==> src/rtl/id_hazard_unit_pkg.sv <==
// Shared decode-stage constants: FSM encoding, register index width, drain depth
// and the scoreboard entry layout.
package id_hazard_unit_pkg;

    localparam int REG_W = 3;

    localparam logic [1:0] ST_RUN    = 2'b00;
    localparam logic [1:0] ST_DRAIN  = 2'b01;
    localparam logic [1:0] ST_HALTED = 2'b10;

    localparam logic [1:0] DRAIN_DEPTH = 2'd3;

    typedef struct packed {
        logic             valid;
        logic [REG_W-1:0] dest;
    } sb_slot_t;

endpackage

==> src/rtl/id_hazard_unit_if.sv <==
// Decode-side bundle between the ID stage and its hazard controller.
interface id_hazard_unit_if
    import id_hazard_unit_pkg::*;
#(
    parameter int CNT_W = 16
);
    logic [REG_W-1:0] Rs_id;
    logic [REG_W-1:0] Rt_id;
    logic             Rs_valid_id;
    logic             Rt_valid_id;
    logic [REG_W-1:0] write_reg_id;
    logic             reg_write_id;
    logic             halt_id;
    logic             redirect_ex;
    logic             stall;
    logic             zero_control_signals;
    logic             if_id_flush;
    logic             halt_done;
    logic [CNT_W-1:0] stall_count;

    modport master (
        output Rs_id, Rt_id, Rs_valid_id, Rt_valid_id, write_reg_id,
               reg_write_id, halt_id, redirect_ex,
        input  stall, zero_control_signals, if_id_flush, halt_done, stall_count
    );

    modport slave (
        input  Rs_id, Rt_id, Rs_valid_id, Rt_valid_id, write_reg_id,
               reg_write_id, halt_id, redirect_ex,
        output stall, zero_control_signals, if_id_flush, halt_done, stall_count
    );
endinterface

==> src/rtl/id_hazard_unit_hazard_scoreboard.sv <==
// Three-slot in-flight write tracker (EX, MEM, WB) with RAW comparators against
// the source registers of the instruction in ID.
module hazard_scoreboard
    import id_hazard_unit_pkg::*;
#(
    parameter int WB_BYPASS = 1
) (
    input  logic             clk,
    input  logic             rst,
    input  sb_slot_t         entry,
    input  logic [REG_W-1:0] rs,
    input  logic             rs_valid,
    input  logic [REG_W-1:0] rt,
    input  logic             rt_valid,
    output logic             hazard,
    output logic             empty
);

    logic             vld_p0, vld_p1, vld_p2;
    logic [REG_W-1:0] dest_p0, dest_p1, dest_p2;

    function automatic logic raw_hit(input logic             v,
                                     input logic [REG_W-1:0] d,
                                     input logic [REG_W-1:0] s0,
                                     input logic             s0_v,
                                     input logic [REG_W-1:0] s1,
                                     input logic             s1_v);
        return v && ((s0_v && (d == s0)) || (s1_v && (d == s1)));
    endfunction

    always_ff @(posedge clk or negedge rst) begin
        if (!rst) begin
            vld_p0 <= 1'b0;
            vld_p1 <= 1'b0;
            vld_p2 <= 1'b0;
        end else begin
            vld_p0 <= entry.valid;
            vld_p1 <= vld_p0;
            vld_p2 <= vld_p1;
        end
    end

    always_ff @(posedge clk) begin
        dest_p0 <= entry.dest;
        dest_p1 <= dest_p0;
        dest_p2 <= dest_p1;
    end

    // With a bypassing register file the WB writer is visible to the read in the same cycle.
    assign hazard = raw_hit(vld_p0, dest_p0, rs, rs_valid, rt, rt_valid)
                  | raw_hit(vld_p1, dest_p1, rs, rs_valid, rt, rt_valid)
                  | ((WB_BYPASS == 0) && raw_hit(vld_p2, dest_p2, rs, rs_valid, rt, rt_valid));

    // Nothing left ahead of WB: whatever sits in WB retires at the next edge.
    assign empty = ~vld_p0 & ~vld_p1;

endmodule

==> src/rtl/id_hazard_unit.sv <==
// Decode hazard controller: RAW stalls, redirect flushes and the HALT drain sequence,
// plus a saturating count of hazard-stall cycles.
module id_hazard_unit
    import id_hazard_unit_pkg::*;
#(
    parameter int WB_BYPASS = 1,
    parameter int CNT_W     = 16
) (
    input  logic              clk,
    input  logic              rst,
    id_hazard_unit_if.slave   bus
);

    logic             hazard;
    logic             empty;
    logic             run;
    logic             zcs;
    logic             hazard_stall;
    sb_slot_t         entry;
    logic [1:0]       state_q;
    logic [1:0]       drain_cnt_q;
    logic             halt_done_q;
    logic [CNT_W-1:0] stall_cnt_q;

    function automatic logic [CNT_W-1:0] sat_inc(input logic [CNT_W-1:0] v);
        return (&v) ? v : v + CNT_W'(1);
    endfunction

    assign run          = (state_q == ST_RUN);
    // A redirect kills the wrong-path instruction instead of holding it.
    assign hazard_stall = hazard & ~bus.redirect_ex;
    assign zcs          = hazard | bus.redirect_ex | ~run;

    assign entry.valid  = bus.reg_write_id & ~zcs;
    assign entry.dest   = bus.write_reg_id;

    hazard_scoreboard #(
        .WB_BYPASS (WB_BYPASS)
    ) u_scoreboard (
        .clk      (clk),
        .rst      (rst),
        .entry    (entry),
        .rs       (bus.Rs_id),
        .rs_valid (bus.Rs_valid_id),
        .rt       (bus.Rt_id),
        .rt_valid (bus.Rt_valid_id),
        .hazard   (hazard),
        .empty    (empty)
    );

    always_ff @(posedge clk or negedge rst) begin
        if (!rst) begin
            state_q     <= ST_RUN;
            drain_cnt_q <= 2'd0;
            halt_done_q <= 1'b0;
        end else begin
            case (state_q)
                ST_RUN: begin
                    if (bus.halt_id && !hazard && !bus.redirect_ex) begin
                        state_q     <= ST_DRAIN;
                        drain_cnt_q <= DRAIN_DEPTH;
                    end
                end
                ST_DRAIN: begin
                    drain_cnt_q <= drain_cnt_q - 2'd1;
                    // Last count: HALT is in WB and only bubbles sit behind it.
                    if (drain_cnt_q == 2'd1 && empty) begin
                        state_q     <= ST_HALTED;
                        halt_done_q <= 1'b1;
                    end
                end
                ST_HALTED: begin
                    halt_done_q <= 1'b1;
                end
                default: begin
                    state_q <= ST_RUN;
                end
            endcase
        end
    end

    always_ff @(posedge clk or negedge rst) begin
        if (!rst) begin
            stall_cnt_q <= '0;
        end else if (run && hazard_stall) begin
            stall_cnt_q <= sat_inc(stall_cnt_q);
        end
    end

    assign bus.stall                = hazard_stall | ~run;
    assign bus.zero_control_signals = zcs;
    assign bus.if_id_flush          = bus.redirect_ex;
    assign bus.halt_done            = halt_done_q;
    assign bus.stall_count          = stall_cnt_q;

endmodule
==> src/flat_wrapper.sv <==
// flat-port wrapper written by rule: the top's interface ports become plain ports
module id_hazard_unit_flat import id_hazard_unit_pkg::*;
#(
    parameter int WB_BYPASS = 1,
    parameter int CNT_W     = 16
)
  (clk, rst, bus_Rs_id, bus_Rt_id, bus_Rs_valid_id, bus_Rt_valid_id, bus_write_reg_id, bus_reg_write_id, bus_halt_id, bus_redirect_ex, bus_stall, bus_zero_control_signals, bus_if_id_flush, bus_halt_done, bus_stall_count);
  id_hazard_unit_if #(.CNT_W(CNT_W)) bus_i ();
  input  logic clk;
  input  logic rst;
  input wire logic [$bits(bus_i.Rs_id)-1:0] bus_Rs_id;
  input wire logic [$bits(bus_i.Rt_id)-1:0] bus_Rt_id;
  input wire logic [$bits(bus_i.Rs_valid_id)-1:0] bus_Rs_valid_id;
  input wire logic [$bits(bus_i.Rt_valid_id)-1:0] bus_Rt_valid_id;
  input wire logic [$bits(bus_i.write_reg_id)-1:0] bus_write_reg_id;
  input wire logic [$bits(bus_i.reg_write_id)-1:0] bus_reg_write_id;
  input wire logic [$bits(bus_i.halt_id)-1:0] bus_halt_id;
  input wire logic [$bits(bus_i.redirect_ex)-1:0] bus_redirect_ex;
  output wire logic [$bits(bus_i.stall)-1:0] bus_stall;
  output wire logic [$bits(bus_i.zero_control_signals)-1:0] bus_zero_control_signals;
  output wire logic [$bits(bus_i.if_id_flush)-1:0] bus_if_id_flush;
  output wire logic [$bits(bus_i.halt_done)-1:0] bus_halt_done;
  output wire logic [$bits(bus_i.stall_count)-1:0] bus_stall_count;
  assign bus_i.Rs_id = bus_Rs_id;
  assign bus_i.Rt_id = bus_Rt_id;
  assign bus_i.Rs_valid_id = bus_Rs_valid_id;
  assign bus_i.Rt_valid_id = bus_Rt_valid_id;
  assign bus_i.write_reg_id = bus_write_reg_id;
  assign bus_i.reg_write_id = bus_reg_write_id;
  assign bus_i.halt_id = bus_halt_id;
  assign bus_i.redirect_ex = bus_redirect_ex;
  assign bus_stall = bus_i.stall;
  assign bus_zero_control_signals = bus_i.zero_control_signals;
  assign bus_if_id_flush = bus_i.if_id_flush;
  assign bus_halt_done = bus_i.halt_done;
  assign bus_stall_count = bus_i.stall_count;
  id_hazard_unit #(.WB_BYPASS(WB_BYPASS), .CNT_W(CNT_W)) u_core (.clk(clk), .rst(rst), .bus(bus_i));
endmodule
==> config.mk <==
export PLATFORM = asap7
export DESIGN_NAME = id_hazard_unit_flat
export DESIGN_NICKNAME = d
export VERILOG_FILES = /design/src/rtl/id_hazard_unit_pkg.sv /design/src/rtl/id_hazard_unit_if.sv /design/src/rtl/id_hazard_unit_hazard_scoreboard.sv /design/src/rtl/id_hazard_unit.sv /design/src/flat_wrapper.sv
export SDC_FILE = /design/constraint.sdc
export NUM_CORES = 1
export LEC_CHECK = 0
export CAP_MARGIN = 20
export CORE_MARGIN = 0.75
export CORE_UTILIZATION = 36
export CORNER = BC
export CTS_CLUSTER_DIAMETER = 30
export CTS_CLUSTER_SIZE = 28
export DETAILED_ROUTE_END_ITERATION = 10
export DONT_BUFFER_PORTS = 1
export PLACE_DENSITY = 0.5
export SETUP_SLACK_MARGIN = 40.0
export SYNTH_ARGS = -nofsm -noshare
export SYNTH_HDL_FRONTEND = slang
export SYNTH_SLANG_ARGS = --single-unit
==> constraint.sdc <==
# times in ps, capacitances in fF
create_clock -name clk -period 260 [get_ports clk]
set_clock_uncertainty 15 [all_clocks]
set_input_delay 52 -clock clk [delete_from_list [all_inputs] [get_ports clk]]
set_output_delay 52 -clock clk [all_outputs]
set_load 1 [all_outputs]
---- Word-level counts from Yosys, hierarchy flattened ----
Index checks and enable logic that the tools add are counted.
word-level totals
  flip-flop bits (word level) ............. 29
  input port bits ......................... 16
  output and inout port bits .............. 20
  logic and storage cells ................. 62
cells by class
  add/sub/neg operators ................... 2
  eq/ne operators ......................... 9
  muxes and demuxes ....................... 7
  bitwise logic cells ..................... 14
  reduce and logical (&&, ||, !) cells .... 22
operators with widths
  cell                                                                     count
  16-bit by 1-bit adder with 16-bit output, second input constant          1
  16-bit AND reduction                                                     1
  3-bit equality test                                                      4
  1-bit logical AND                                                        10
  1-bit inverter                                                           7
  2-bit 2-to-1 mux                                                         3
  2-bit one-hot mux with 3 select lines                                    1
  2-bit AND reduction                                                      3
  2-bit by 1-bit equality test with 1-bit output, second input constant    2
  1-bit bitwise OR                                                         4
  2-bit one-hot mux with 2 select lines                                    1
  2-bit nonzero test                                                       2
  1-bit AND                                                                3
  3-bit AND reduction                                                      1
  2-bit equality test, second input constant                               1
  1-bit zero test                                                          2
  2-bit zero test                                                          1
  1-bit logical OR                                                         2
  2-bit by 1-bit inequality test with 1-bit output, second input constant  1
  2-bit inequality test, second input constant                             1
  1-bit one-hot mux with 2 select lines                                    1
  2-bit by 1-bit subtractor with 2-bit output, second input constant       1
  1-bit 2-to-1 mux                                                         1

---- Depth between registers and ports, before layout ----
Gate-level depths: netlist of the first run.
  depth in word-level cells ............... 10
  mapped depth ............................ 7

---- Hierarchy ----
Synthesis of the first run repeated with hierarchy kept, for this count alone.
second synthesis, totals
  cell total of the unflattened synthesis .. 146
  area total of the unflattened synthesis .. 22.001 sq um
modules (own cells, without submodules)
  module             times used  cells each  area each (sq um)  seq. area each (sq um)
  id_hazard_unit     1           112         16.519             7.961
  hazard_scoreboard  1           34          5.482              2.508

---- Least setup slack after synthesis of the first run ----
Ideal clock, no wire load.
  kind .................................... input to output
  from .................................... input port bus_Rs_id[0]
  to ...................................... output port bus_stall
  arrival ................................. 170.2 ps
  slack ................................... 22.8 ps
  stages .................................. 6
  cell sequence ........................... XOR2x2 -> AND4x1 -> OA21x2 -> NOR2x1 -> OA211x2 -> INVx1
between the ends
  cells in the longest elaborated chain, start to end .. 7
RTL lines
  what                 line                                    RTL
  start: declaration   flat_wrapper.sv:11                      input wire logic [$bits(bus_i.Rs_id)-1:0] bus_Rs_id;
  3-bit equality test  id_hazard_unit_hazard_scoreboard.sv:28  return v && ((s0_v && (d == s0)) || (s1_v && (d == s1)));
  1-bit logical AND    id_hazard_unit_hazard_scoreboard.sv:28
  1-bit logical OR     id_hazard_unit_hazard_scoreboard.sv:28
  1-bit logical AND    id_hazard_unit_hazard_scoreboard.sv:28
  1-bit bitwise OR *   id_hazard_unit_hazard_scoreboard.sv:51  | raw_hit(vld_p1, dest_p1, rs, rs_valid, rt, rt_valid)
  1-bit AND *          id_hazard_unit.sv:31                    assign hazard_stall = hazard & ~bus.redirect_ex;
  1-bit bitwise OR *   id_hazard_unit.sv:90                    assign bus.stall = hazard_stall | ~run;
  end: declaration     flat_wrapper.sv:19                      output wire logic [$bits(bus_i.stall)-1:0] bus_stall;
Mark *: on every way between the ends. The rest lies on a longest branch, timed or not.

---- Worst setup path after layout of the first run ----
  from .................................... register u_core.u_scoreboard.dest_p0[0]
  to ...................................... output port bus_stall
between the ends
  cells in the longest elaborated chain, start to end .. 7
RTL lines
  what                      line                                    RTL
  start: declaration        id_hazard_unit_hazard_scoreboard.sv:20  logic [REG_W-1:0] dest_p0, dest_p1, dest_p2;
  start signal: assignment  id_hazard_unit_hazard_scoreboard.sv:44  dest_p0 <= entry.dest;
  3-bit equality test       id_hazard_unit_hazard_scoreboard.sv:28
  1-bit logical AND         id_hazard_unit_hazard_scoreboard.sv:28
  1-bit logical OR *        id_hazard_unit_hazard_scoreboard.sv:28
  1-bit logical AND *       id_hazard_unit_hazard_scoreboard.sv:28
  1-bit bitwise OR *        id_hazard_unit_hazard_scoreboard.sv:51
  1-bit AND *               id_hazard_unit.sv:31
  1-bit bitwise OR *        id_hazard_unit.sv:90
Marks and branches as above.

==> out/qor.txt, run 1 <==
diode count: 0
Post-Synthesis Cells: 156
register area: 10.5 um2
Worst Setup Start Kind: flip-flop
# IOs: 36
critical path's top delay family: flip-flops
die width: 9.52 um
final setup fails: 0
drt via density: 5.63
Mapped Area: 23.1 um2
clock sink total: 29
Crit. path cell count: 6
R2R depth: 10
area of the multi-input gates: 11.8 um2
critical path type: flip-flop to output pin
final core utilization: 0.473
vias: 1,527
RSZ-0062 raised after global routing: yes
Num CTS Buffers: 5
R2R Path End: u_core.bus.stall_count[14]
Final Critical Period: 256 ps
# DRC: 0
Worst EP required: 193 ps
CP peak stage delay: 46 ps
initial core utilization: 0.370
vias in the first global route: 1,482
design area: 29.6 um2
most common cell after layout, fill and taps aside: INVx1
layout cell share with drive strength beyond 1: 0.394
Core Rows: 29
Distinct cells, synth: 28
hold crit path type: input pin to flip-flop
Final Hold Violating Endpoints: 0
dpl hpwl: 306 um
Longest Clk Path Bufs: 2
first-pass GRT wire length: 690 um
WP data arrival: 189 ps
Clock Root Buffer: BUFx2
gr ovfl total: 0
Critical path origin: u_core.u_scoreboard.dest_p0[0]
fill cell count: 328
CP Capture Type: output pin
TNS Setup: 0 ps
max-cap violations: 0
worst relative slew slack: 0.759
CP Buf/Inv Count: 1
detailed-route wire length per cell: 1.59 um
Final ANT Viol Nets: 0
Final Cycle Share: 0.986
buffers added on ports: 0
P per Cell Area: 23,900 nW/um2
Yosys reg bits: 29
Synth Area per Inst: 0.148 um2
worst setup path endpoint: bus_stall
reg2reg setup slack: 13 ps
Reg clk slew, reported paths: 19 ps
GR Util All Layers: 0.0630
Warnings, synthesis: 1
Nets: 228
Final Max Tran Viols: 0
Die H: 9.52 um
CTS tree: done
commonest non-fill, non-tap cells in the layout: INVx1, DFFASRHQNx1, TIEHIx1, BUFx3, BUFx2
initial drt markers: 4
status: completed
gpl congestion: 0.504
WL final: 432 um
clock latency on the worst-skew pair: 37 ps
worst slew pin tran: 77.2 ps
Area after DPL: 25.6 um2
Crit Path Max Fanout: 3
drt first pass iters: 2
pin count of the biggest net entering global routing: 24
CTS H-Tree Depth: 2
CP cell instances: XOR2x2 -> AND4x1 -> OA21x2 -> NOR2x2 -> OA211x2 -> INVx2
core area: 62.6 um2
die area: 90.6 um2
Reg-to-Reg Start: u_core.u_scoreboard.dest_p0[0]
Seq/Total Area, Yosys: 0.452
Lkg Pwr: 18.4 nW
Max Fclk: 3900 MHz
area delta synth->final: 28.0%
slowest library cell on the worst path: DFFHQNx1
Worst VDD drop: 0.00347 V
state kept, by name, indices dropped and copies added (netlist names):
name / flops
u_core.bus.halt_done: 1
u_core.bus.stall_count: 16
u_core.drain_cnt_q: 2
u_core.state_q: 2
u_core.u_scoreboard.dest_p0: 3
u_core.u_scoreboard.dest_p1: 3
u_core.u_scoreboard.vld_p0: 1
u_core.u_scoreboard.vld_p1: 1
where the power goes:
group	internal [mW]	switching, mW
clock network	0.0447	0.0569
registers	0.230	0.0467
logic	0.178	0.150
total	0.453	0.254
cell type report:
class | instances | share of cell area
multi-input cells | 93 | 0.397
flip-flops and latches | 29 | 0.354
repair buffers | 30 | 0.0926
well taps | 58 | 0.0571
inverters | 30 | 0.0448
tie cells | 23 | 0.0340
clock buffers | 8 | 0.0212
stage by stage:
stage / total power [mW] / hold WS [ps] / setup slack, ps / cells
after floorplan: 0.519 / 20.1 / 31.9 / 178
after global placement: 0.547 / 20.8 / 26.5 / 234
after detailed placement: 0.550 / 20.6 / 25.4 / 234
after CTS: 0.689 / 7.31 / 2.32 / 263
after global routing: 0.735 / 5.33 / -3.80 / 271
final: 0.707 / 7.94 / 3.76 / 271
how the worst min path moves through the flow:
stage,slack [ps],to,depth (start not counted),from
2_1_floorplan,20,u_core.bus.halt_done,0,rst
3_3_place_gp,21,u_core.bus.stall_count[5],0,rst
3_5_place_dp,21,u_core.bus.stall_count[5],0,rst
4_1_cts,7,u_core.u_scoreboard.vld_p0,2,bus_reg_write_id
5_1_grt,5,u_core.u_scoreboard.vld_p0,2,bus_reg_write_id
6_report,8,u_core.u_scoreboard.vld_p0,2,bus_reg_write_id
layer usage:
layer / global-route usage / wire length, um / up-vias
M1: - / - / 580
M2: 0.119 / 148 / 839
M3: 0.133 / 223 / 83
M4: 0.0327 / 39 / 25
M5: 0.0236 / 21 / 0
M6: 0 / 0 / 0
M7: 0 / 0 / -
Yosys cell counts:
cell type | number | area, um2
AND5x1 | 2 | 0.233
OA22x2 | 1 | 0.146
AND4x1 | 7 | 0.714
AND4x2 | 3 | 0.350
AO21x1 | 2 | 0.175
XNOR2x1 | 7 | 1.22
INVx1 | 30 | 1.31
AND3x1 | 9 | 0.787
TIEHIx1 | 1 | 0.0437
NOR2x1 | 8 | 0.700
XOR2x2 | 12 | 1.92
OR3x2 | 2 | 0.204
XNOR2x2 | 8 | 1.28
DFFASRHQNx1 | 23 | 8.72
NAND2x1 | 4 | 0.350
AND2x4 | 1 | 0.146
OAI21x1 | 2 | 0.233
OR4x1 | 4 | 0.408
AND3x2 | 4 | 0.408
OA211x2 | 1 | 0.117
BUFx6f | 2 | 0.292
OR2x2 | 2 | 0.175
AND2x2 | 2 | 0.175
OA31x2 | 1 | 0.219
BUFx2 | 3 | 0.219
OR3x1 | 6 | 0.525
DFFHQNx1 | 6 | 1.75
OA21x2 | 3 | 0.306
worst register-to-register path: cells and delay by family, from the launching register on:
kind	cells	stage delay, ps
buf+inv	4	49
simple gates	2	49
xor+xnor	2	49
compound gates	2	27
flops	1	46
kinds of logic after synthesis:
group,synth area share
AOI/OAI and AO/OA,0.0517
xor gates and xnor gates,0.192
buffers and inverters,0.0788
DFF,0.452
other,0.00189
and+or+nand+nor,0.224
what timing repair did:
action,4_1_cts,5_1_grt
hold buffers,8,0
pin swaps,15,15
resized for setup,9,5
cloned,2,0
setup buffers,11,8
endpoints found under the setup margin,17,16
hold endpoints to repair,27,0
Note: power is estimated with default switching activity, not from simulation.
==> run 2, diff against run 1 <==
CORE_UTILIZATION = 60   (was 36)
PLACE_DENSITY = 0.75   (was 0.5)
==> run 2 against run 1 <==
Clock power barely moved; sequential power hardly changed; first-iteration DRC count increased to 3.5 times the previous value; largest cell class unchanged; largest power group unchanged.
==> out/qor.txt, run 2 (synthesis gave the netlist of run 1 again) <==
Final Total Pwr: 692 uW
CTS tree: done
TNS Setup: 0 ps
R2R depth: 8
Reg-to-Reg Start: u_core.u_scoreboard.dest_p0[1]
buffers added on ports: 0
Die H: 7.71 um
P per Cell Area: 24,600 nW/um2
clock power share: 0.150
drt via density: 6.09
Final ANT Viol Nets: 0
most common cell after layout, fill and taps aside: INVx1
clock latency on the worst-skew pair: 36 ps
Crit Path Max Fanout: 2
Num CTS Buffers: 5
WL final: 411 um
WP data arrival: 190 ps
status: completed
area delta synth->final: 21.5%
reg2reg setup slack: 28 ps
# DRC: 0
initial drt markers: 14
commonest non-fill, non-tap cells in the layout: INVx1, DFFASRHQNx1, TIEHIx1, BUFx3, BUFx2
Final Critical Period: 257 ps
Min Hold Slack: 8.15 ps
Longest Clk Path Bufs: 2
final core utilization: 0.769
max-cap violations: 0
Nets: 224
# IOs: 36
Comb power frac: 0.455
Clock Root Buffer: BUFx2
clock sink total: 29
drt first pass iters: 3
CP Capture Type: output pin
GR Util All Layers: 0.0938
register area: 10.5 um2
Final Cycle Share: 0.988
vias: 1,542
CTS H-Tree Depth: 2
Lkg Pwr: 17.0 nW
initial core utilization: 0.633
die area: 59.4 um2
Worst Setup Start Kind: flip-flop
detailed-route wire length per cell: 1.62 um
Max Fclk: 3890 MHz
critical path type: flip-flop to output pin
max reg flops: 16
Worst EP required: 193 ps
Worst VDD drop: 0.00691 V
Int Power: 448 uW
worst relative slew slack: 0.762
switching share of power: 0.353
vias in the first global route: 1,567
hold crit path type: input pin to flip-flop
pin count of the biggest net entering global routing: 24
first-pass GRT wire length: 678 um
R2R Path End: u_core.bus.stall_count[14]
gr ovfl total: 0
Reg clk slew, reported paths: 19 ps
dpl hpwl: 298 um
Core Rows: 22
Psw: 244 uW
layout cell share with drive strength beyond 1: 0.373
Final Max Tran Viols: 0
final setup fails: 0
core area: 36.6 um2
area of the multi-input gates: 11.2 um2
gpl congestion: 0.511
Final Hold Violating Endpoints: 0
fill cell count: 172
worst slew pin tran: 76.1 ps
worst setup path endpoint: bus_stall
Critical path origin: u_core.u_scoreboard.dest_p1[0]
die width: 7.71 um
diode count: 0
RSZ-0062 raised after global routing: yes
sequential power share: 0.396
run 2: changes by cell type in the layout (fill, tap and decap cells not counted), sizes merged:
cell / delta
BUF: -4
run 2: how the worst min path moves through the flow:
stage | start | endpoint | slack (ps) | cells after the start
after detailed placement | rst | u_core.bus.stall_count[3] | 21 | 0
after global placement | rst | u_core.bus.stall_count[5] | 21 | 0
after floorplan | rst | u_core.bus.halt_done | 20 | 0
final | bus_reg_write_id | u_core.u_scoreboard.vld_p0 | 8 | 2
after global routing | bus_reg_write_id | u_core.u_scoreboard.vld_p0 | 6 | 2
after CTS | bus_reg_write_id | u_core.u_scoreboard.vld_p0 | 8 | 2
run 2: what timing repair did:
item | CTS | global route
endpoints found under the setup margin | 17 | 17
gates resized for setup | 3 | 0
endpoints found under the hold margin | 27 | 0
gates cloned | 1 | 1
hold buffers | 8 | 0
setup buffers | 14 | 1
pin swaps | 13 | 2
run 2: layout make-up:
class | count | share of cell area
clock buffer | 8 | 0.0228
inverter | 30 | 0.0472
multi-input combinational | 93 | 0.399
sequential | 29 | 0.372
tap | 44 | 0.0456
tie | 23 | 0.0358
timing repair buffer | 26 | 0.0768
run 2: power by group through the flow:
stage	sequential (mW)	combinational, mW	clock (mW)
finish	0.274	0.315	0.104
global placement	0.288	0.254	0
floorplan	0.282	0.237	0
detailed placement	0.291	0.258	0
CTS	0.274	0.312	0.105
global route	0.277	0.330	0.110
run 2: worst max-delay path: stages (launching register included):
cell and delay (ps):
DFFHQNx1 45, XOR2x2 28, AND4x1 22, OA21x2 20, NOR2x2 9, OA211x2 23, INVx2 6
run 2: metrics by stage:
step / cells / cell area [um2] / setup slack [ps]
after global placement: 220 / 25.2 / 27.9
after global routing: 253 / 28.1 / -5.07
after CTS: 251 / 27.9 / 2.08
after floorplan: 178 / 24.2 / 31.9
after detailed placement: 220 / 25.2 / 25.9
final: 253 / 28.1 / 3.09
run 2: layer usage:
metal / vias up / track usage / routed length, um
M6: 0 / 0 / 0
M5: 0 / 0.0346 / 16
M7: - / 0 / 0
M3: 136 / 0.207 / 216
M4: 23 / 0.0470 / 61
M2: 811 / 0.168 / 116
M1: 572 / - / -
==> run 3, diff against run 2 <==
CORE_ASPECT_RATIO = 1.1   (was default)
==> run 3 against run 2 <==
Sequential share of layout area decreased by 1.5 points; critical path depth stayed put; routed wire length decreased by 6.6%; final area grew 4.3%; power is 2.8% higher; global-route usage is 1.0 points lower; clock-buffer cell count unchanged; die area about the same.
==> out/qor.txt, run 3 (synthesis gave the netlist of run 1 again) <==
gr ovfl total: 0
worst relative slew slack: 0.768
Clock Root Buffer: BUFx2
gpl congestion: 0.497
Detail Route M3 WL: 204 um
RSZ-0062 raised after global routing: yes
most common cell after layout, fill and taps aside: INVx1
Core Rows: 23
clock latency on the worst-skew pair: 36 ps
drt first pass iters: 2
design area: 29.3 um2
max reg flops: 16
M4 wire length: 43 um
layout cell share with drive strength beyond 1: 0.400
Longest Clk Path Bufs: 2
core area: 36.6 um2
Final Cycle Share: 0.984
Nets: 230
M2 WL: 119 um
CTS tree: done
# IOs: 36
vias: 1,543
max-cap violations: 0
diode count: 0
drt via density: 5.91
Final Max Tran Viols: 0
WL final: 384 um
critical path type: flip-flop to output pin
placed cells: 222
WP data arrival: 189 ps
P per Cell Area: 24,300 nW/um2
Worst Setup Start Kind: flip-flop
final setup fails: 0
initial drt markers: 38
vias in the first global route: 1,497
dpl hpwl: 279 um
Final Critical Period: 256 ps
post-route setup slack: 4.16 ps
buffers added on ports: 0
CP Capture Type: output pin
die width: 7.42 um
area delta synth->final: 26.7%
Worst VDD drop: 0.0199 V
# DRC: 0
worst slew pin tran: 74.1 ps
Area after DPL: 25.3 um2
hold crit path type: input pin to asynchronous set/reset pin
Crit Path Max Fanout: 3
reg2reg setup slack: 19 ps
first-pass GRT wire length: 637 um
Reg clk slew, reported paths: 21 ps
DR top layer: M5
Final ANT Viol Nets: 0
Lkg Pwr: 18.4 nW
final core utilization: 0.802
detailed-route wire length per cell: 1.47 um
status: completed
CTS H-Tree Depth: 2
Die H: 8.01 um
Final Total Pwr: 711 uW
fill cell count: 166
initial core utilization: 0.633
Final Hold Violating Endpoints: 0
Placement Setup Slack: 27.0 ps
Layout Cells excl Fill: 261
commonest non-fill, non-tap cells in the layout: INVx1, DFFASRHQNx1, TIEHIx1, BUFx3, BUFx2
pin count of the biggest net entering global routing: 24
Worst EP required: 193 ps
die area: 59.5 um2
R2R depth: 9
Num CTS Buffers: 5
clock sink total: 29
Max Fclk: 3910 MHz
GR Util All Layers: 0.0834
[run 3: cell types whose count changed in the layout (fill, tap and decap cells not counted), sizes merged]
cell / delta
BUF: +8
OR2: -1
OR3: -1
[run 3: worst paths after layout]
kind / startpoint / endpoint
worst max-delay path: u_core.u_scoreboard.dest_p0[1] / bus_stall
worst min-delay path: rst / u_core.bus.stall_count[2]
worst max register to register: u_core.u_scoreboard.dest_p0[1] / u_core.bus.stall_count[3]
worst min register to register: u_core.u_scoreboard.vld_p0 / u_core.u_scoreboard.vld_p1
max in group asynchronous: rst / u_core.state_q[1]
min in group clk: bus_reg_write_id / u_core.u_scoreboard.vld_p0
[run 3: metrics by stage]
| step | setup TNS [ps] | hold slack (ps) |
|---|---|---|
| global route | -3.38 | 6.54 |
| floorplan | 0 | 20.1 |
| CTS | 0 | 8.26 |
| finish | 0 | 7.88 |
| detailed placement | 0 | 20.5 |
| global placement | 0 | 20.5 |
[run 3: final cells by class]
type | instances | area [um2] | share of cell area
multi-input combinational | 91 | 11.4 | 0.390
timing repair buffer | 34 | 3.09 | 0.105
sequential | 29 | 10.5 | 0.357
inverter | 30 | 1.33 | 0.0453
tap | 46 | 1.34 | 0.0457
tie | 23 | 1.01 | 0.0343
clock buffer | 8 | 0.656 | 0.0224
[run 3: where the power goes]
| group | switching, mW | internal [mW] | total, mW | leakage (nW) |
|---|---|---|---|---|
| Combinational | 0.158 | 0.182 | 0.340 | 14.3 |
| Clock | 0.0557 | 0.0489 | 0.105 | 0.424 |
| Sequential | 0.0368 | 0.230 | 0.267 | 3.73 |
[run 3: routing by layer]
layer  vias up  track usage
M1         582            -
M2         831        0.165
M3         106        0.175
M4          24       0.0348
M5           0       0.0334
M6           0            0
M7           -            0
[run 3: repair_timing]
action,4_1_cts,5_1_grt
setup endpoints to repair,17,17
resized for setup,4,8
pin swaps,12,19
hold endpoints to repair,27,0
setup buffers,14,9
hold buffers,8,0
[run 3: worst max-delay path, cell delays in order, from the launching register on]
cell and delay, ps:
DFFHQNx1 46, XOR2x2 27, AND4x1 21, OA21x2 20
NOR2x2 8, OA211x2 24, INVx2 6
